$ cat src/rtl/pipe_reg_chain.sv
// Elastic register pipeline: DEPTH valid/data stages with bubble collapse and synchronous flush.
// Latency: DEPTH cycles from input handshake to out_valid when there is no stall.
// Backpressure: the ready chain is combinational from out_ready back to in_ready, so a full chain with out_ready=1 still accepts.
module pipe_reg_chain #(
  parameter int               WIDTH     = 16,
  parameter int               DEPTH     = 3,
  parameter logic [WIDTH-1:0] RESET_VAL = '0
) (
  input  logic                       clk,
  input  logic                       rst,
  input  logic                       flush,
  input  logic                       in_valid,
  output logic                       in_ready,
  input  logic [WIDTH-1:0]           in_data,
  output logic                       out_valid,
  input  logic                       out_ready,
  output logic [WIDTH-1:0]           out_data,
  output logic [$clog2(DEPTH+1)-1:0] count
);

  localparam int CW = $clog2(DEPTH + 1);

  logic [DEPTH-1:0]            r_valid;
  logic [DEPTH-1:0][WIDTH-1:0] r_data;
  logic [CW-1:0]               r_count;

  logic [DEPTH-1:0]            w_adv;
  logic [DEPTH-1:0]            w_src_valid;
  logic [DEPTH-1:0][WIDTH-1:0] w_src_data;
  logic [DEPTH-1:0]            w_valid_nxt;
  logic [CW-1:0]               w_count_nxt;
  logic                        w_in_ready;

  // Stage i may advance unless it and every stage downstream of it are full while the output is stalled.
  // Written in closed form so the chain is not a self-referencing vector.
  always_comb begin
    w_adv = '0;
    for (int i = 0; i < DEPTH; i++) begin
      logic all_full;
      all_full = 1'b1;
      for (int j = i; j < DEPTH; j++) begin
        all_full = all_full & r_valid[j];
      end
      w_adv[i] = out_ready | ~all_full;
    end
  end

  assign w_in_ready = w_adv[0] & ~flush & ~rst;

  // Source of each stage: the input port for stage 0, otherwise the previous stage.
  always_comb begin
    w_src_valid    = '0;
    w_src_data     = '0;
    w_src_valid[0] = in_valid & w_in_ready;
    w_src_data[0]  = in_data;
    for (int i = 1; i < DEPTH; i++) begin
      w_src_valid[i] = r_valid[i-1];
      w_src_data[i]  = r_data[i-1];
    end
  end

  // Next-state valid vector and its popcount, so count is registered alongside valid.
  always_comb begin
    w_valid_nxt = '0;
    w_count_nxt = '0;
    if (!rst && !flush) begin
      for (int i = 0; i < DEPTH; i++) begin
        w_valid_nxt[i] = w_adv[i] ? w_src_valid[i] : r_valid[i];
      end
    end
    for (int i = 0; i < DEPTH; i++) begin
      w_count_nxt = w_count_nxt + CW'(w_valid_nxt[i]);
    end
  end

  // Stage registers: data only loads when a valid item moves in, and flush leaves data untouched.
  always_ff @(posedge clk) begin
    if (rst) begin
      r_valid <= '0;
      r_data  <= {DEPTH{RESET_VAL}};
      r_count <= '0;
    end else begin
      r_valid <= w_valid_nxt;
      r_count <= w_count_nxt;
      for (int i = 0; i < DEPTH; i++) begin
        if (!flush && w_adv[i] && w_src_valid[i]) begin
          r_data[i] <= w_src_data[i];
        end
      end
    end
  end

  assign in_ready  = w_in_ready;
  assign out_valid = r_valid[DEPTH-1];
  assign out_data  = r_data[DEPTH-1];
  assign count     = r_count;

  // A stalled output must stay valid and stable unless flushed or reset.
  a_out_stable: assert property (@(posedge clk) disable iff (rst)
    (out_valid && !out_ready && !flush) |=> (out_valid && $stable(out_data)));

  // Occupancy can never exceed the number of stages.
  a_count_range: assert property (@(posedge clk) r_count <= CW'(DEPTH));

endmodule

$ cat config.mk
export PLATFORM = asap7
export DESIGN_NAME = pipe_reg_chain
export DESIGN_NICKNAME = d
export VERILOG_FILES = /design/src/rtl/pipe_reg_chain.sv
export SDC_FILE = /design/constraint.sdc
export NUM_CORES = 1
export LEC_CHECK = 0
export BUFFER_PORTS_ARGS = -buffer_cell BUFx4_ASAP7_75t_R
export CAP_MARGIN = 30
export CORE_MARGIN = 1
export CORE_UTILIZATION = 52
export CORNER = BC
export CTS_CLUSTER_DIAMETER = 50
export DETAILED_ROUTE_END_ITERATION = 7
export PLACE_DENSITY = 0.89
export SLEW_MARGIN = 10
export SYNTH_ARGS = -nofsm -noshare
export SYNTH_HDL_FRONTEND = slang
export SYNTH_SLANG_ARGS = --single-unit
$ cat constraint.sdc
# times in ps, capacitances in fF
create_clock -name clk -period 170 [get_ports clk]
set_input_delay 34 -clock clk [delete_from_list [all_inputs] [get_ports clk]]
set_output_delay 34 -clock clk [all_outputs]
set_load 0.5 [all_outputs]
Yosys cells after proc, flatten, opt, wreduce, memory -nomap -nowiden --
Cells that the tools add are included.
Word-level totals: flip-flop bits (word level) 53, input port bits 21, output and inout bits 20, logic and storage cells 34
Operators by class: add/sub/neg operators 2, muxes and demuxes 4, bitwise operators 14, reductions and logical operators 9
Operators with widths (number):
- 1-bit logical AND | 7
- 1-bit AND | 6
- 1-bit inverter | 5
- 1-bit 2-to-1 mux | 3
- 3-bit 2-to-1 mux | 1
- 1-bit bitwise OR | 3
- 1-bit by 1-bit adder with 2-bit output | 1
- 2-bit by 1-bit adder with 2-bit output | 1
- 1-bit zero test | 2

Longest topological paths before layout --
Gate-level depths: netlist (run 1).
depth in word-level cells 11, depth in mapped cells 6, mapped depth without buffers 3

Least setup slack after synthesis (run 1) --
OpenSTA, ideal clock, no wires.
path kind reg-to-output, from register r_valid[1], to output in_ready, arrival 136.1 ps, data required time 136.0 ps, path slack -0.1 ps, cell stages (with the launch flop) 6, path buffers 3, path through DFFHQNx1 BUFx6f OR4x1 BUFx6f BUFx2 AND2x2
On the way: longest elaborated chain between the ends 6
RTL lines:
- from (decl) | line 23 | logic [DEPTH-1:0] r_valid;
- from (signal assigned) | line 83 | r_valid <= w_valid_nxt;
- 1-bit AND (2 in a row) | line 42 | all_full = all_full & r_valid[j];
- 1-bit inverter | line 44 | w_adv[i] = out_ready | ~all_full;
- 1-bit bitwise OR | line 44
- 1-bit AND (2 in a row) | line 48 | assign w_in_ready = w_adv[0] & ~flush & ~rst;
- to (decl) | line 13 | output logic in_ready,
No other way between the ends.

Worst setup path in the final report (run 1) --
from register r_valid[2], to output in_ready
On the way: longest elaborated chain between the ends 5
RTL lines (line):
- 1-bit AND | 42
- 1-bit inverter | 44
- 1-bit bitwise OR | 44
- 1-bit AND (2 in a row) | 48
No other way between the ends.

==> results.yml, run 1 <==
layout:
  fin_nets: 293
  final.fill_count: 343
  final_common_cell: "DFFHQNx1"
  final_cell_mix: "DFFHQNx1 (53), AOI211x1 (49), BUFx4 (39)"
  n_antenna_cell: 0
  syn_to_final_growth_pct: 13.0
  drive_above_1_share: 0.267
global_route:
  grt_overflow: 0
  m2_usage: 0.143
  grt.busiest_layer: "M2"
  grt_pass1_wl_microns: 884
  grt_max_degree: 33
  grt_pass1_vias: 1951
  m4_usage: 0.0240
  grt_util_m3: 0.111
  globalRouteTotalUtil: 0.0610
min_path:
  whs_endpoint: "r_valid[2]"
  holdPathStages: 3
  worstHoldStart: "rst"
  min_path_type: "in -> reg"
clocking:
  root_buffer: "BUFx2"
  htree_levels: 2
  clkTransAtPathRegs_ps: 34
  clock_path_buffers: 2
  cts_tree: "built"
  cts_buffers: 5
  clock_latency_ps: 42
  hold_buffers: 0
  clock_sinks: 53
power_and_ir_drop:
  p_leak_nw: 22.3
  power_mw: 0.792
  vdd_ir_drop_max_mv: 5.51
  power.density_nw_per_um2: 19500
setup_path:
  critPathRequiredTime_ps: 136
  cp.arrival_ps: 145
  crit_fanout: 2
  cp_cell_sequence: "OR4x1, AND2x2, BUFx6f"
  critical_path_class: "reg -> out"
  worstSetupStartpoint: "r_valid[2]"
  end_kind: "output port"
  timing.rr.start: "r_valid[2]"
  crit_path_max_incr_delay_ps: 45
  timing.rr.end: "r_data[12]"
  reg2regPathDepth: 5
  crit_path_top_delay_cell: "DFFHQNx1"
  startpoint_type: "flip-flop"
  r2r_setup_slack_ps: 3
sta:
  fin_crit_ps: 179
  fin_tns_setup_ps: -9.01
  finalMaxSlewViolations: 0
  slew_headroom: 0.723
  hold_slack_ps: 19.4
  grt_setup_unrepaired: "true"
  skew_ps: 3.95
  finalCritPeriodShare: 1.05
  worst_slew_pin_slew_ps: 88.7
  setup_viol: 1
  layout_setup_ws_ps: -9.01
  fmax_ghz: 5.59
  hold_violations: 0
routing:
  initialDrtViolationCount: 41
  routed-via-count: 2085
  ant_nets: 0
  drc: 0
  drtPass1Iterations: 3
  viasPerCell: 6.26
  routed_wl_microns: 520
  wl_per_cell_microns: 1.56
die:
  dieArea_sq_um: 106
  rows: 30
  die_y_microns: 10.3
  fp.coreArea_sq_um: 66.9
  ioPinCount: 41
  start_util: 0.537
  die_w_microns: 10.3
synth:
  yosys.cell_types.count: 24
  synth.yosys.warnings: 1
  synth_area_sq_um: 36.0
  synthCells: 248
  postSynthAreaPerCell_sq_um: 0.145
  synth-seq-area-share: 0.430
  ys_ff_latch: 53
  synth_nets: 269
run_status:
  violations: "negative setup slack"
  outcome: "finished with violations"
placed_design:
  hpwlAfterDp_microns: 386
  place_congestion: 0.514
  port_buffers: 40
job:
  maxCapViolCount: 0
-- sequential cells by signal, indices dropped and copies added, names as in the netlist --
signal	flops
r_valid	3
r_data	32
count	2
out_data	16
-- where the power goes --
group | internal, mW | leakage [nW] | switching [mW] | total (mW)
clock network | 0.0653 | 0.397 | 0.144 | 0.210
logic | 0.0414 | 13.2 | 0.0422 | 0.0836
registers | 0.488 | 8.69 | 0.0108 | 0.499
-- synthesized netlist by cell type --
cell type   n  share of area
AND3x1     33          0.080
NOR3x1      1         0.0045
NAND3x2     1         0.0081
NAND2x2     1         0.0041
XNOR2x2     1         0.0045
NOR2x1      4         0.0097
AOI211x1   49           0.24
INVx1      37          0.045
OR4x1       2         0.0057
AND2x2      1         0.0024
NAND2x1     1         0.0024
BUFx2      31          0.063
AND4x1     16          0.045
DFFHQNx1   53           0.43
BUFx4f      1         0.0032
BUFx3       2         0.0049
OR3x1       1         0.0024
BUFx6f      3          0.012
OR2x2       2         0.0049
OA21x2      2         0.0057
MAJx2       1         0.0036
BUFx12f     1         0.0073
AOI21x1     3         0.0097
OA211x2     1         0.0032
-- routing by layer --
metal | routed length, microns | up-vias | share of wire
M7 | 0 | - | 0
M6 | 0 | 0 | 0
M5 | 15 | 0 | 0.029
M4 | 36 | 18 | 0.069
M3 | 238 | 98 | 0.46
M2 | 229 | 1076 | 0.44
M1 | - | 893 | -
-- how the worst max path moves through the flow --
| stage | to | slack (ps) | cells past startpoint |
|---|---|---|---|
| 4_1_cts | in_ready | -11 | 3 |
| 5_1_grt | in_ready | -14 | 3 |
| 6_report | in_ready | -9 | 3 |
| 3_3_place_gp | r_data[8] | 2 | 4 |
| 2_1_floorplan | in_ready | 5 | 5 |
| 3_5_place_dp | r_data[11] | 0.9 | 4 |
-- metrics by stage --
| step | cells | setup WS [ps] | utilization | instance area [sq um] |
|---|---|---|---|---|
| 3_5_place_dp | 322 | 0.885 | 0.593 | 39.7 |
| 6_report | 333 | -9.01 | 0.607 | 40.6 |
| 3_3_place_gp | 322 | 2.37 | 0.593 | 39.7 |
| 4_1_cts | 331 | -10.7 | 0.603 | 40.4 |
| 5_1_grt | 333 | -13.9 | 0.607 | 40.6 |
| 2_1_floorplan | 248 | 4.69 | - | 36.0 |
-- cell families after synthesis --
| kind of cell | count (synthesis) | share of synthesized area |
|---|---|---|
| AO/OA/AOI/OAI | 55 | 0.257 |
| XOR/XNOR | 1 | 0.00446 |
| adder cells (fa/ha/maj) | 1 | 0.00365 |
| buffers and inverters | 75 | 0.135 |
| flip-flops | 53 | 0.430 |
| AND/OR/NAND/NOR | 63 | 0.170 |
-- what timing repair did --
item | CTS | global route
setup buffers | 1 | 2
setup endpoints to repair | 1 | 2
gates resized for setup | 1 | 3
pin swaps | 1 | 15
-- layout make-up --
type / instances / area (sq um) / share of cell area
tap: 60 / 1.75 / 0.0430
multi-input combinational: 120 / 15.6 / 0.385
sequential: 53 / 15.5 / 0.380
clock inverter: 1 / 0.0729 / 0.00179
inverter: 37 / 1.62 / 0.0398
clock buffer: 7 / 0.554 / 0.0136
timing repair buffer: 55 / 5.55 / 0.137
-- critical path: cells and delay by family, from the launching register on --
kind,cells,cell delay [ps]
buffers and inverters,1,12
DFF,1,45
and+or+nand+nor,2,46
Note: power is estimated with default switching activity, not from simulation.
==> run 2: changes to the inputs <==
--- a/config.mk
+++ b/config.mk
@@ -13,6 +13,7 @@
 export CTS_CLUSTER_DIAMETER = 50
 export DETAILED_ROUTE_END_ITERATION = 7
 export PLACE_DENSITY = 0.89
+export SKIP_LAST_GASP = 1
 export SLEW_MARGIN = 10
 export SYNTH_ARGS = -nofsm -noshare
 export SYNTH_HDL_FRONTEND = slang
==> run 2 against run 1 <==
Against the previous run:
- count of clock-buffer cells in the layout stayed put
- critical path type unchanged
- clock power hardly changed
- the run still ends with negative setup slack unresolved
- combinational power hardly changed
- critical path depth stayed put
- die area stayed put
- utilization is 0.087 points lower
- first-iteration DRC count is 12% lower
- wire length is 0.19% lower
- sequential power hardly changed
- worst setup slack hardly changed
- maximum frequency hardly changed
- power hardly changed
==> results.yml, run 2 (same netlist as run 1, synthesis figures left out) <==
setup_path:
  r2r_setup_slack_ps: -1
  timing.rr.end: "r_data[12]"
  cp.arrival_ps: 145
  crit_fanout: 2
  timing.rr.start: "r_valid[2]"
  endpoint: "in_ready"
  worstSetupStartpoint: "r_valid[2]"
  reg2regPathDepth: 6
  startpoint_type: "flip-flop"
  critPathRequiredTime_ps: 136
  critical_path_class: "reg -> out"
  end_kind: "output port"
sta:
  worst_slew_pin_slew_ps: 88.6
  slew_headroom: 0.723
  fmax_ghz: 5.59
  setup_viol: 9
  grt_setup_unrepaired: "true"
  finalCritPeriodShare: 1.05
  layout_setup_ws_ps: -9.05
  fin_crit_ps: 179
  hold_violations: 0
  skew_ps: 4.05
  finalMaxSlewViolations: 0
die:
  dieArea_sq_um: 106
  start_util: 0.537
  die_y_microns: 10.3
  ioPinCount: 41
  fp.coreArea_sq_um: 66.9
  rows: 30
  die_w_microns: 10.3
clocking:
  root_buffer: "BUFx2"
  cts_tree: "built"
  clock_sinks: 53
  clkTransAtPathRegs_ps: 34
  clock_path_buffers: 2
  clock_latency_ps: 42
  hold_buffers: 0
  htree_levels: 2
  cts_buffers: 5
routing:
  viasPerCell: 6.28
  route.m4.wl_microns: 35
  initialDrtViolationCount: 36
  wl_per_cell_microns: 1.56
  routed_wl_microns: 519
  routed-via-count: 2092
  drtPass1Iterations: 2
  ant_nets: 0
  maxUsedRoutingLayer: "M5"
  route.m3.wl_microns: 236
  drc: 0
  wl_m2_microns: 231
global_route:
  grt_max_degree: 33
  grt_pass1_vias: 1951
  grt_overflow: 0
  globalRouteTotalUtil: 0.0610
  grt_pass1_wl_microns: 884
layout:
  final.fill_count: 343
  multi_input_area_sq_um: 15.6
  final_common_cell: "DFFHQNx1"
  final_cell_mix: "DFFHQNx1 (53), AOI211x1 (49), BUFx4 (39)"
  largest_register: "r_data"
  largest_register_ffs: 32
  syn_to_final_growth_pct: 12.8
  seq_area_sq_um: 15.5
  drive_above_1_share: 0.267
  fin_nets: 293
  n_antenna_cell: 0
  finish.utilization: 0.607
power_and_ir_drop:
  internal_power_mw: 0.595
  p_switching_mw: 0.198
  p_seq_frac: 0.629
  swShare: 0.249
  comb_power_share: 0.106
  p_leak_nw: 22.2
  clkPwrFrac: 0.265
  power_mw: 0.793
  vdd_ir_drop_max_mv: 5.51
  power.density_nw_per_um2: 19500
placed_design:
  hpwlAfterDp_microns: 386
  port_buffers: 40
  place_congestion: 0.514
job:
  maxCapViolCount: 0
run_status:
  violations: "negative setup slack"
  outcome: "finished with violations"
min_path:
  min_path_type: "in -> reg"
==> run 2: cell count changes in the layout (fill, tap and decap cells not counted) <==
cell,delta
BUFx3,+1
BUFx6f,-1
==> run 2: worst min path at each step <==
stage               start          to  slack (ps)  depth (start not counted)
5_1_grt               rst  r_valid[2]          17                          3
3_5_place_dp   r_data[25]  r_data[25]          39                          1
4_1_cts               rst  r_valid[2]          19                          3
3_3_place_gp   r_data[19]  r_data[19]          40                          1
2_1_floorplan  r_data[16]  r_data[16]          38                          1
6_report              rst  r_valid[2]          20                          3
==> run 2: through the flow <==
stage	cells	setup TNS [ps]	hold WS, ps	area, sq um	setup slack, ps
after detailed placement	322	0	39.5	39.7	0.885
final	333	-14.6	19.7	40.6	-9.05
after CTS	331	-10.7	18.8	40.4	-10.7
after global placement	322	0	39.6	39.7	2.37
after global routing	333	-101	17.1	40.6	-13.9
after floorplan	248	0	38.3	36.0	4.69
==> run 2: critical path, stage by stage (launching register included) <==
cell and delay, ps:
DFFHQNx1 45, OR4x1 29, AND2x2 17, BUFx6f 12
==> run 2: layout make-up <==
type,count,share of cell area
Sequential cell,53,0.381
Tap cell,60,0.0431
Multi-Input combinational cell,120,0.385
Timing Repair Buffer,55,0.135
Inverter,37,0.0399
Clock inverter,1,0.00180
Clock buffer,7,0.0136
==> run 2: routing by layer <==
layer / vias to the layer above / track usage
M2: 1086 / 0.143
M1: 893 / -
M4: 18 / 0.0240
M6: 0 / 0
M7: - / 0
M3: 95 / 0.111
M5: 0 / 0.0202
==> run 2: power groups by stage <==
stage | sequential, mW | combinational [mW] | clock [mW]
2_1_floorplan | 0.515 | 0.0620 | 0
3_3_place_gp | 0.517 | 0.0822 | 0
3_5_place_dp | 0.517 | 0.0836 | 0
4_1_cts | 0.499 | 0.0839 | 0.211
5_1_grt | 0.500 | 0.0878 | 0.224
6_report | 0.499 | 0.0838 | 0.210
==> run 2: repair_timing <==
action	in CTS	in global routing
pin swaps	1	1
setup buffers	1	2
resized for setup	1	1
endpoints found under the setup margin	1	2
